## src/rtl/tlight_multi.sv

```systemverilog
// Round-robin traffic-light controller for N_APPROACH approaches with demand-actuated
// skipping, GO extension while nobody else waits, and a night-time yellow flash mode.
module tlight_multi #(
  parameter int N_APPROACH = 4,
  parameter int T_READY    = 4,
  parameter int T_GO       = 16,
  parameter int T_STOP     = 1,
  parameter int T_ALL_RED  = 2,
  parameter int T_FLASH    = 8,
  parameter bit DEMAND_EN  = 1'b1,
  parameter int CW         = 8,
  localparam int AW        = (N_APPROACH > 1) ? $clog2(N_APPROACH) : 1
) (
  input  logic                    clock,
  input  logic                    reset,
  input  logic                    night,
  input  logic [N_APPROACH-1:0]   demand,
  output logic [3*N_APPROACH-1:0] lights,
  output logic [AW-1:0]           active,
  output logic [2:0]              phase
);

  localparam int unsigned N_U = N_APPROACH;
  localparam logic [2:0] L_RED = 3'b100;
  localparam logic [2:0] L_YEL = 3'b010;
  localparam logic [2:0] L_GRN = 3'b001;
  localparam logic [2:0] L_OFF = 3'b000;

  typedef enum logic [2:0] {
    PH_RESET     = 3'd0,
    PH_READY     = 3'd1,
    PH_GO        = 3'd2,
    PH_STOP      = 3'd3,
    PH_ALL_RED   = 3'd4,
    PH_FLASH_ON  = 3'd5,
    PH_FLASH_OFF = 3'd6
  } phase_e;

  phase_e                  phase_q, phase_d;
  logic [AW-1:0]           active_q, active_d;
  logic [CW-1:0]           cnt_q, cnt_d;
  logic [N_APPROACH-1:0]   pending_q, pending_d;
  logic [3*N_APPROACH-1:0] lights_q, lights_d;

  logic [N_APPROACH-1:0]   pend_eff;
  logic [N_APPROACH-1:0]   act_mask;
  logic [N_APPROACH-1:0]   wait_vec;
  logic                    cnt_zero;
  logic [AW-1:0]           nxt_idx;
  logic                    found;
  int unsigned             idx;

  // Next approach to serve: first waiting index after the active one, wrapping.
  always_comb begin
    pend_eff           = DEMAND_EN ? (pending_q | demand) : '1;
    act_mask           = '0;
    act_mask[active_q] = 1'b1;
    wait_vec           = pend_eff & ~act_mask;
    cnt_zero           = (cnt_q == '0);
    nxt_idx            = (active_q == AW'(N_APPROACH - 1)) ? '0 : active_q + AW'(1);
    found              = 1'b0;
    idx                = 0;
    for (int unsigned k = 1; k < N_U; k++) begin
      idx = (32'(active_q) + k) % N_U;
      if (!found && wait_vec[idx]) begin
        found   = 1'b1;
        nxt_idx = AW'(idx);
      end
    end
  end

  // The counter holds at zero once a GO runs past T_GO, so the extension
  // decision is simply re-made every cycle until a waiter or night appears.
  always_comb begin
    phase_d   = phase_q;
    active_d  = active_q;
    cnt_d     = cnt_zero ? cnt_q : cnt_q - CW'(1);
    pending_d = DEMAND_EN ? (pending_q | demand) : '0;
    case (phase_q)
      PH_RESET: begin
        if (night) begin
          phase_d = PH_FLASH_ON;
          cnt_d   = CW'(T_FLASH - 1);
        end else begin
          phase_d  = PH_READY;
          active_d = '0;
          cnt_d    = CW'(T_READY - 1);
        end
      end
      PH_READY: begin
        if (cnt_zero) begin
          phase_d   = PH_GO;
          cnt_d     = CW'(T_GO - 1);
          pending_d = pending_d & ~act_mask;
        end
      end
      PH_GO: begin
        if (cnt_zero && ((|wait_vec) || night)) begin
          phase_d = PH_STOP;
          cnt_d   = CW'(T_STOP - 1);
        end
      end
      PH_STOP: begin
        if (cnt_zero) begin
          if (night) begin
            phase_d = PH_FLASH_ON;
            cnt_d   = CW'(T_FLASH - 1);
          end else begin
            phase_d  = PH_READY;
            active_d = nxt_idx;
            cnt_d    = CW'(T_READY - 1);
          end
        end
      end
      PH_FLASH_ON, PH_FLASH_OFF: begin
        if (cnt_zero) begin
          if (night) begin
            phase_d = (phase_q == PH_FLASH_ON) ? PH_FLASH_OFF : PH_FLASH_ON;
            cnt_d   = CW'(T_FLASH - 1);
          end else begin
            phase_d = PH_ALL_RED;
            cnt_d   = CW'(T_ALL_RED - 1);
          end
        end
      end
      PH_ALL_RED: begin
        if (cnt_zero) begin
          phase_d  = PH_READY;
          active_d = '0;
          cnt_d    = CW'(T_READY - 1);
        end
      end
      default: begin
        phase_d  = PH_RESET;
        active_d = '0;
        cnt_d    = '0;
      end
    endcase
  end

  // Lights are decoded from the next phase/active so the register lines up with phase_q.
  always_comb begin
    lights_d = '0;
    for (int unsigned i = 0; i < N_U; i++) begin
      case (phase_d)
        PH_READY, PH_STOP: lights_d[3*i +: 3] = (AW'(i) == active_d) ? L_YEL : L_RED;
        PH_GO:             lights_d[3*i +: 3] = (AW'(i) == active_d) ? L_GRN : L_RED;
        PH_FLASH_ON:       lights_d[3*i +: 3] = L_YEL;
        PH_FLASH_OFF:      lights_d[3*i +: 3] = L_OFF;
        default:           lights_d[3*i +: 3] = L_RED;
      endcase
    end
  end

  always_ff @(posedge clock or negedge reset) begin
    if (!reset) begin
      phase_q   <= PH_RESET;
      active_q  <= '0;
      cnt_q     <= '0;
      pending_q <= '0;
      lights_q  <= {N_APPROACH{L_RED}};
    end else begin
      phase_q   <= phase_d;
      active_q  <= active_d;
      cnt_q     <= cnt_d;
      pending_q <= pending_d;
      lights_q  <= lights_d;
    end
  end

  assign lights = lights_q;
  assign active = active_q;
  assign phase  = phase_q;

endmodule

```

## config.mk

```make
export PLATFORM = ihp-sg13g2
export DESIGN_NAME = tlight_multi
export DESIGN_NICKNAME = d
export VERILOG_FILES = /design/src/rtl/tlight_multi.sv
export SDC_FILE = /design/constraint.sdc
export NUM_CORES = 1
export LEC_CHECK = 0
export ABC_AREA = 1
export BUFFER_PORTS_ARGS = -buffer_cell sg13g2_buf_2
export CORE_ASPECT_RATIO = 1.25
export CORE_MARGIN = 20
export CORE_UTILIZATION = 57
export CTS_CLUSTER_DIAMETER = 80
export CTS_CLUSTER_SIZE = 7
export DETAILED_ROUTE_END_ITERATION = 12
export GPL_TIMING_DRIVEN = 0
export PLACE_DENSITY_LB_ADDON = 0.1
export SYNTH_ARGS = -nofsm -noshare
export SYNTH_HDL_FRONTEND = slang
export SYNTH_SLANG_ARGS = --single-unit
```

## constraint.sdc

```tcl
create_clock -name clock -period 1.8 [get_ports clock]
set_input_delay 0.36 -clock clock [delete_from_list [all_inputs] [get_ports clock]]
set_output_delay 0.36 -clock clock [all_outputs]
set_load 0.01 [all_outputs]
```

==> impl_metrics.ini, run 1 <==
[floorplan]
taps = 0
die_w_microns = 105
coreArea_sq_mm = 0.00486
die_area_sq_mm = 0.0127
rows = 20
start_util = 0.616
pin_count = 24
die_h_microns = 121

[worst_setup_path]
crit_type = flop to flop
cp-start-kind = flop
timing.critical_path.buf_inv = 4
worstPathCellList = buf_2 -> buf_2 -> inv_2 -> nand2_1 -> nand2_1 -> inv_1 -> nand2_1 -> nand2_1 -> nand2_1 -> nand2_1 -> nand3_1 -> nand2_1 -> nand2_1 -> nand2_1 -> nand2_1 -> a21oi_1
crit_top_cell = nand2_1
path_delay_family = simple AND/OR/NAND/NOR gates
critPathMaxStageDelay_ps = 190
worstPathRequired_ps = 1890
crit_path_end_kind = flop
crit_fanout = 8
cpMaxStageDelayCell = dfrbpq_1
worstPathArrival_ps = 1700

[clock_tree]
root_buffer = buf_4
clk_latency_ps = 220
clock-sinks = 29
clk_pin_slew_ps = 40
cts-buffers-inserted = 9
cts_max_path_buffers = 2
cts_hold_buf = 0
cts_max_level = 3
cts_tree = done

[synthesis]
synth_area_per_cell_sq_um = 13.0
ys_seq_area_frac = 0.475
ys_ff_latch = 29
synth_top_area_share = 0.475
syn-num-nets = 238
synth_largest_area_cell = dfrbpq_1
yosysMostFrequentCell = nand2_1
synth_cell_types = 21
synthCells = 231
synth_area_leaders = dfrbpq_1 (47%), nand2_1 (15%), nor2_1 (8.0%), inv_1 (6.7%), a21oi_1 (5.5%)
synth_common_cells = nand2_1 (62), inv_1 (37), nor2_1 (33)
synth_top_flop_cell = dfrbpq_1
yosys_warnings = 1
synth_area_sq_mm = 0.00299

[sta]
relSlewSlack = 0.898
period_minus_slack_ps = 1610
period_share = 0.894
finalSetupViolations = 0
tns_ps = 0
hold_slack_ps = 315
hold_viol = 0
drv_slew = 0
worstMarginPinSlew_ps = 256
max_freq_mhz = 621
drv_fanout = 0
finClkSkew_ps = 5.17

[placed_design]
io_buffer_count = 23
gp_congestion = 0.473
hpwl_mm = 4.07

[run]
maxCapViolations = 0

[power_and_ir_drop]
p_leak_nw = 106
power_density_mw_per_mm2 = 722
ir_worst_vdd_mv = 5.88

[detailed_routing]
first_iter_violations = 114
wl_per_cell_microns = 19.4
first_pass_iters = 4
ant_nets = 0
wirelength_mm = 5.31
vias = 1543
viasPerCell = 5.63
drc = 0

[cells_and_area]
synthToLayoutAreaGrowth_pct = 14.5
register_area_sq_mm = 0.00142
drive_gt1_frac = 0.172
multi_input_area_sq_mm = 0.00135
post-route-util = 0.705
antenna_cells = 0
finalNetCount = 280
fill_cells = 244

[grt]
track_usage = 0.0646
antenna_found_initial = 0
grt_max_degree = 9
grt_pass1_vias = 1494
grt_pass1_wl_mm = 8.57
gr-total-overflow = 0

[hold_path]
hold_path.class = flop to flop

[status]
outcome = finished, final reports clean
[routing by layer]
layer / wire length (microns) / track usage
Metal5: 4 / 0
Metal4: 370 / 0.00278
Metal3: 2210 / 0.0957
Metal2: 2720 / 0.171
[cells by family after synthesis]
logic type                Yosys count  share of synthesized area
AOI/OAI and AO/OA                  28                     0.0867
DFF                                29                      0.475
buffers and inverters              40                     0.0776
and+or+nand+nor                   133                      0.356
xor gates and xnor gates            1                    0.00485
[flip-flops by register name, indices dropped and copies added (netlist names)]
signal     cells
phase          3
active         2
lights        12
pending_q      4
cnt_q          8
[through the flow]
| stage | std cells | setup slack, ps | cell area [sq um] | power [mW] |
|---|---|---|---|---|
| 6_report | 274 | 191 | 3430 | 2.48 |
| 5_1_grt | 274 | -20.0 | 3430 | 2.65 |
| 4_1_cts | 272 | 87.7 | 3390 | 2.47 |
| 3_5_place_dp | 260 | 120 | 3250 | 2.12 |
| 3_3_place_gp | 254 | 134 | 3200 | 2.10 |
| 2_1_floorplan | 231 | 438 | 2990 | 1.86 |
[layout make-up]
| class | count | share of cell area |
|---|---|---|
| Inverter | 38 | 0.0614 |
| Sequential cell | 29 | 0.414 |
| Timing Repair Buffer | 31 | 0.0804 |
| Clock buffer | 9 | 0.0381 |
| Buffer | 2 | 0.00688 |
| Multi-Input combinational cell | 162 | 0.394 |
| Clock inverter | 3 | 0.00476 |
[cells in the final DEF, fill, tap and decap left out]
cell type,Yosys,routed
a21oi_1,18,18
a21oi_2,1,1
and2_1,1,1
buf_1,0,6
buf_2,1,25
buf_4,1,11
dfrbpq_1,29,29
inv_1,37,39
inv_2,1,2
nand2_1,62,62
nand2_2,1,1
nand2b_1,2,2
nand3_1,17,17
nand4_1,3,3
nor2_1,33,32
nor2_2,3,4
nor2b_1,4,4
nor3_1,5,4
nor3_2,1,2
nor4_2,1,1
o21ai_1,9,9
xnor2_1,1,1
[timing repair]
| action | 4_1_cts | 5_1_grt |
|---|---|---|
| endpoints found under the hold margin | 0 | 0 |
| setup endpoints to repair | 0 | 12 |
| resized for setup | 0 | 4 |
| setup buffers | 0 | 2 |
[final timing paths]
path | slack [ps] | from | cells past startpoint | end
max | 190 | active[0] | 16 | lights[10]
min | 310 | cnt_q[0] | 1 | cnt_q[0]
max reg2reg | 190 | active[0] | 16 | lights[10]
min reg2reg | 310 | cnt_q[0] | 1 | cnt_q[0]
max in group asynchronous | 790 | reset | 4 | lights[0]
min in group asynchronous | 480 | reset | 2 | cnt_q[7]
[power breakdown]
part           switching [mW]  total [mW]  internal (mW)
sequential             0.0858        1.25           1.16
clock                   0.158       0.345          0.187
combinational           0.538       0.884          0.346
No activity file was read; power rests on OpenSTA's default activity.
==> inputs of run 2 (changes only) <==
Settings changed: RECOVER_POWER set to 50.
==> run 2 against run 1 <==
Cell count unchanged. Count of clock-buffer cells in the layout did not move. Total power shrank 0.74%. Setup slack worse by 13 ps. Hold slack barely moved. Critical endpoint unchanged. Register-to-register slack is essentially flat.
==> impl_metrics.ini, run 2 (same netlist as run 1, synthesis figures left out) <==
[worst_setup_path]
crit_path_end_kind = flop
crit_type = flop to flop
crit_fanout = 8
critPathMaxStageDelay_ps = 190
worstPathArrival_ps = 1710
worstPathRequired_ps = 1890
cpMaxStageDelayCell = dfrbpq_1
worstPathCellList = buf_2 -> buf_2 -> inv_2 -> nand2_1 -> nand2_1 -> inv_1 -> nand2_1 -> nand2_1 -> nand2_1 -> nand3_1 -> nand2_1 -> nand2_1 -> nand2_1 -> nand2_1 -> nand2_1 -> a21oi_1
cp-start-kind = flop
crit_top_cell = nand2_1

[detailed_routing]
wl_metal4_microns = 380
vias = 1543
viasPerCell = 5.63
wl_metal3_mm = 2.21
first_pass_iters = 4
ant_nets = 0
wirelength_mm = 5.32
wl_metal2_mm = 2.72
first_iter_violations = 121
wl_per_cell_microns = 19.4
drc = 0

[power_and_ir_drop]
p_leak_nw = 105
seq_power_share = 0.507
power.internal_mw = 1.68
swShare = 0.318
ir_worst_vdd_mv = 5.90
power_density_mw_per_mm2 = 723
power_mw = 2.46
p_sw_mw = 0.782
p_comb_frac = 0.353
power_frac_clock = 0.140

[sta]
relSlewSlack = 0.898
period_minus_slack_ps = 1620
drv_fanout = 0
hold_viol = 0
finalSetupViolations = 0
hold_slack_ps = 315
worstMarginPinSlew_ps = 256
tns_ps = 0
max_freq_mhz = 617
drv_slew = 0
period_share = 0.901
finClkSkew_ps = 5.10

[clock_tree]
cts-buffers-inserted = 9
clock-sinks = 29
clk_latency_ps = 220
clk_pin_slew_ps = 40
cts_tree = done
cts_max_path_buffers = 2
root_buffer = buf_4
cts_hold_buf = 0
cts_max_level = 3

[cells_and_area]
largest_reg_flops = 12
antenna_cells = 0
final_common_cell = nand2_1
register_area_sq_mm = 0.00142
fill_cells = 252
finalNetCount = 280
post-route-util = 0.700
final_cell_mix = nand2_1 (62), inv_1 (39), nor2_1 (32), dfrbpq_1 (29), buf_1 (21)
multi_input_area_sq_mm = 0.00135
fin_cells = 274
synthToLayoutAreaGrowth_pct = 13.6
drive_gt1_frac = 0.117

[placed_design]
dp_cells = 260
hpwl_mm = 4.07
gp_congestion = 0.473
io_buffer_count = 23

[grt]
antenna_found_initial = 0
grt_max_degree = 9
track_usage = 0.0646
grt_pass1_wl_mm = 8.57
gr-total-overflow = 0
grt_pass1_vias = 1494

[floorplan]
coreArea_sq_mm = 0.00486
pin_count = 24
die_h_microns = 121
die_area_sq_mm = 0.0127
rows = 20
die_w_microns = 105
taps = 0
start_util = 0.616

[hold_path]
hold_path.class = flop to flop

[status]
outcome = finished, final reports clean

[run]
maxCapViolations = 0
-- run 2: cell types whose count changed in the layout (fill, tap and decap cells not counted) --
| cell | change |
|---|---|
| buf_2 | -15 |
| buf_1 | +15 |
-- run 2: final cells by class --
| class | count | share of cell area |
|---|---|---|
| Sequential cell | 29 | 0.418 |
| Multi-Input combinational cell | 162 | 0.397 |
| Timing Repair Buffer | 31 | 0.0731 |
| Inverter | 38 | 0.0619 |
| Clock buffer | 9 | 0.0384 |
| Buffer | 2 | 0.00693 |
| Clock inverter | 3 | 0.00480 |
-- run 2: power by group through the flow --
stage	Clock [mW]	Combinational [mW]	Sequential (mW)
after floorplan	0	0.612	1.25
after global placement	0	0.852	1.25
after detailed placement	0	0.865	1.25
after CTS	0.354	0.873	1.25
after global routing	0.377	0.995	1.26
final	0.344	0.867	1.25
-- run 2: per-layer routing --
layer	global-route usage	part of all wire	up-vias
Metal2	0.171	0.51	658
Metal1	-	-	828
Metal5	0	0.00075	-
Metal4	0.00278	0.071	2
Metal3	0.0957	0.42	55
-- run 2: what timing repair did --
action / 4_1_cts / 5_1_grt
resized for setup: 0 / 4
setup buffers: 0 / 2
setup endpoints to repair: 0 / 12
-- run 2: path summary, 6_finish.rpt --
| path | cells past startpoint | to | slack [ps] | from |
|---|---|---|---|---|
| min | 1 | cnt_q[0] | 310 | cnt_q[0] |
| min reg2reg | 1 | cnt_q[0] | 310 | cnt_q[0] |
| min in group asynchronous | 2 | cnt_q[7] | 480 | reset |
| max in group asynchronous | 4 | lights[0] | 790 | reset |
| max | 16 | lights[10] | 180 | active[0] |
| max reg2reg | 16 | lights[10] | 180 | active[0] |
-- run 2: worst max-delay path, delay by kind of cell, from the launching register on --
| family | cells | cell delay, ps |
|---|---|---|
| and+or+nand+nor | 11 | 850 |
| buffers and inverters | 4 | 350 |
| AOI/OAI and AO/OA | 1 | 90 |
| DFF | 1 | 190 |
-- run 2: through the flow --
stage / cell area (sq um) / setup slack, ps
5_1_grt: 3400 / -20.0
4_1_cts: 3390 / 87.7
3_5_place_dp: 3250 / 120
6_report: 3400 / 178
3_3_place_gp: 3200 / 134
2_1_floorplan: 2990 / 438
==> inputs of run 3 (changes only) <==
--- a/config.mk
+++ b/config.mk
@@ -11,3 +11,3 @@
 export CORE_MARGIN = 20
-export CORE_UTILIZATION = 57
+export CORE_UTILIZATION = 52
 export CTS_CLUSTER_DIAMETER = 80
@@ -16,3 +16,3 @@
 export GPL_TIMING_DRIVEN = 0
-export PLACE_DENSITY_LB_ADDON = 0.1
+export PLACE_DENSITY = 0.77
 export RECOVER_POWER = 50
==> constraint.sdc (replaced) <==
create_clock -name clock -period 1.4 [get_ports clock]
set_input_delay 0.07 -clock clock [delete_from_list [all_inputs] [get_ports clock]]
set_output_delay 0.07 -clock clock [all_outputs]
set_load 0.01 [all_outputs]
==> run 3 against run 2 <==
The flow now finishes with violations (setup timing). Sequential power rose by 29%. Utilization increased by 3.2 points. Clock power up 28%. Sequential share of layout area decreased by 5.5 points. Cell count increased by 14%. Global-route usage up 0.052 points. Combinational power rose by 89%. Total power up 50%. Maximum frequency rose by 3.8%. Largest power group is now combinational logic.
==> impl_metrics.ini, run 3 (same netlist as run 1, synthesis figures left out) <==
[worst_setup_path]
crit_type = flop to flop
crit_top_cell = buf_1
r2r-start = cnt_q[0]
path_delay_family = buffers and inverters
worstPathArrival_ps = 1670
regToRegEndpoint = cnt_q[6]
worstPathCellList = nor2_2 -> nand3_1 -> nor3_2 -> buf_1 -> buf_1 -> buf_1 -> buf_1 -> buf_1 -> buf_1 -> buf_1 -> buf_1 -> buf_1 -> buf_1 -> buf_1 -> inv_2 -> nand2_2 -> a21oi_2
critPathMaxStageDelay_ps = 190
timing.critical_path.buf_inv = 12
reg2reg_slack_ps = -160
worstPathRequired_ps = 1510
cp-start-kind = flop
r2r_cells = 17
crit_path_end_kind = flop
crit_fanout = 3
cpMaxStageDelayCell = dfrbpq_2

[sta]
rsz0062_at_grt = true
setup_ws_ps = -163
drv_slew = 0
relSlewSlack = 0.893
max_freq_mhz = 640
period_minus_slack_ps = 1560
hold_viol = 0
worstMarginPinSlew_ps = 269
finalSetupViolations = 15
period_share = 1.12
drv_fanout = 0
tns_ps = -1230
hold_slack_ps = 84.2
finClkSkew_ps = 5.29

[placed_design]
io_buffer_count = 23
hpwl_mm = 3.97
gp_congestion = 0.475

[cells_and_area]
register_area_sq_mm = 0.00142
finalNetCount = 319
drive_gt1_frac = 0.278
final_cell_mix = buf_1 (52), nand2_1 (39), inv_1 (36), dfrbpq_1 (28)
largest_reg_flops = 12
multi_input_area_sq_mm = 0.00153
final_common_cell = buf_1
synthToLayoutAreaGrowth_pct = 31.2
antenna_cells = 0
fill_cells = 285

[grt]
grt_pass1_vias = 1626
antenna_found_initial = 0
gr-total-overflow = 0
grt_pass1_wl_mm = 9.37
grt_max_degree = 9
track_usage = 0.0651

[clock_tree]
clk_pin_slew_ps = 40
cts_max_path_buffers = 2
clk_latency_ps = 220
cts_tree = done
cts_max_level = 3
root_buffer = buf_4
cts-buffers-inserted = 9
clock-sinks = 29
cts_hold_buf = 0

[hold_path]
worstHoldStart = demand[2]
min_to = pending_q[2]
hold_path.class = input pin to flop
min_path_cells = 3

[detailed_routing]
ant_nets = 0
wirelength_mm = 6.22
viasPerCell = 5.47
wl_per_cell_microns = 19.9
drc = 0
first_iter_violations = 109
first_pass_iters = 4
vias = 1713

[floorplan]
pin_count = 24
rows = 21
taps = 0
start_util = 0.557
die_area_sq_mm = 0.0135
coreArea_sq_mm = 0.00537
die_w_microns = 108
die_h_microns = 125

[power_and_ir_drop]
p_leak_nw = 108
p_sw_mw = 1.24
seq_power_share = 0.436
power_frac_clock = 0.120
power.internal_mw = 2.45
power_density_mw_per_mm2 = 938
ir_worst_vdd_mv = 7.22
p_comb_frac = 0.444
swShare = 0.335

[status]
violations = setup timing
outcome = finished, violations left

[run]
maxCapViolations = 0
==> run 3: changes by cell type in the layout (fill, tap and decap cells not counted), moves of 2 or more <==
cell | previous run | this run
a21oi_1 | 18 | 7
inv_1 | 39 | 36
nor2_2 | 4 | 12
buf_8 | 0 | 3
nand2_1 | 62 | 39
buf_1 | 21 | 52
nor2_1 | 32 | 24
inv_2 | 2 | 4
nand2_2 | 1 | 24
a21oi_2 | 1 | 12
buf_2 | 10 | 16
==> run 3: metrics by stage <==
stage | power [mW] | worst slack (ps) | utilization | cells | instance area (sq um)
2_1_floorplan | 2.39 | 37.7 | - | 231 | 2990
3_3_place_gp | 2.71 | -258 | 0.596 | 254 | 3200
3_5_place_dp | 2.73 | -282 | 0.603 | 259 | 3240
4_1_cts | 3.36 | -42.9 | 0.671 | 290 | 3600
5_1_grt | 3.92 | -292 | 0.731 | 313 | 3930
6_report | 3.69 | -163 | 0.731 | 313 | 3930
==> run 3: worst max path at each step <==
stage                         start   endpoint  slack (ps)  cells after the start
after floorplan           active[0]  lights[5]          40                     16
after global placement     cnt_q[0]  lights[8]        -260                      9
after detailed placement  active[0]  lights[8]        -280                     17
after CTS                  cnt_q[1]  lights[8]         -40                     12
after global routing       cnt_q[0]   cnt_q[6]        -290                     17
final                      cnt_q[0]   cnt_q[6]        -160                     17
==> run 3: power groups by stage <==
stage | Combinational [mW] | Sequential (mW) | Clock (mW)
global route | 1.80 | 1.63 | 0.497
floorplan | 0.787 | 1.61 | 0
global placement | 1.10 | 1.61 | 0
finish | 1.64 | 1.61 | 0.441
detailed placement | 1.11 | 1.61 | 0
CTS | 1.30 | 1.60 | 0.460
==> run 3: tightest hold or removal path, cell delays in order <==
cell     delay (ps)
buf_2            60
nor2_1           40
o21ai_1          80
==> run 3: area by class of cell <==
type | count | share of cell area
plain buffers | 2 | 0.00600
clock buffers | 9 | 0.0333
clock inverters | 3 | 0.00416
inverters | 38 | 0.0559
multi-input cells | 162 | 0.390
flip-flops and latches | 29 | 0.362
repair buffers | 70 | 0.149
==> run 3: timing repair <==
| action | CTS | global route |
|---|---|---|
| pin swaps | 12 | 16 |
| endpoints found under the setup margin | 16 | 16 |
| cloned | 0 | 0 |
| endpoints found under the hold margin | 0 | 0 |
| setup buffers | 19 | 26 |
| resized for setup | 19 | 39 |
==> run 3: layer usage <==
layer | track usage | wire (microns)
Metal3 | 0.0995 | 2460
Metal2 | 0.167 | 3500
Metal4 | 0 | 255
Metal5 | 0 | 0
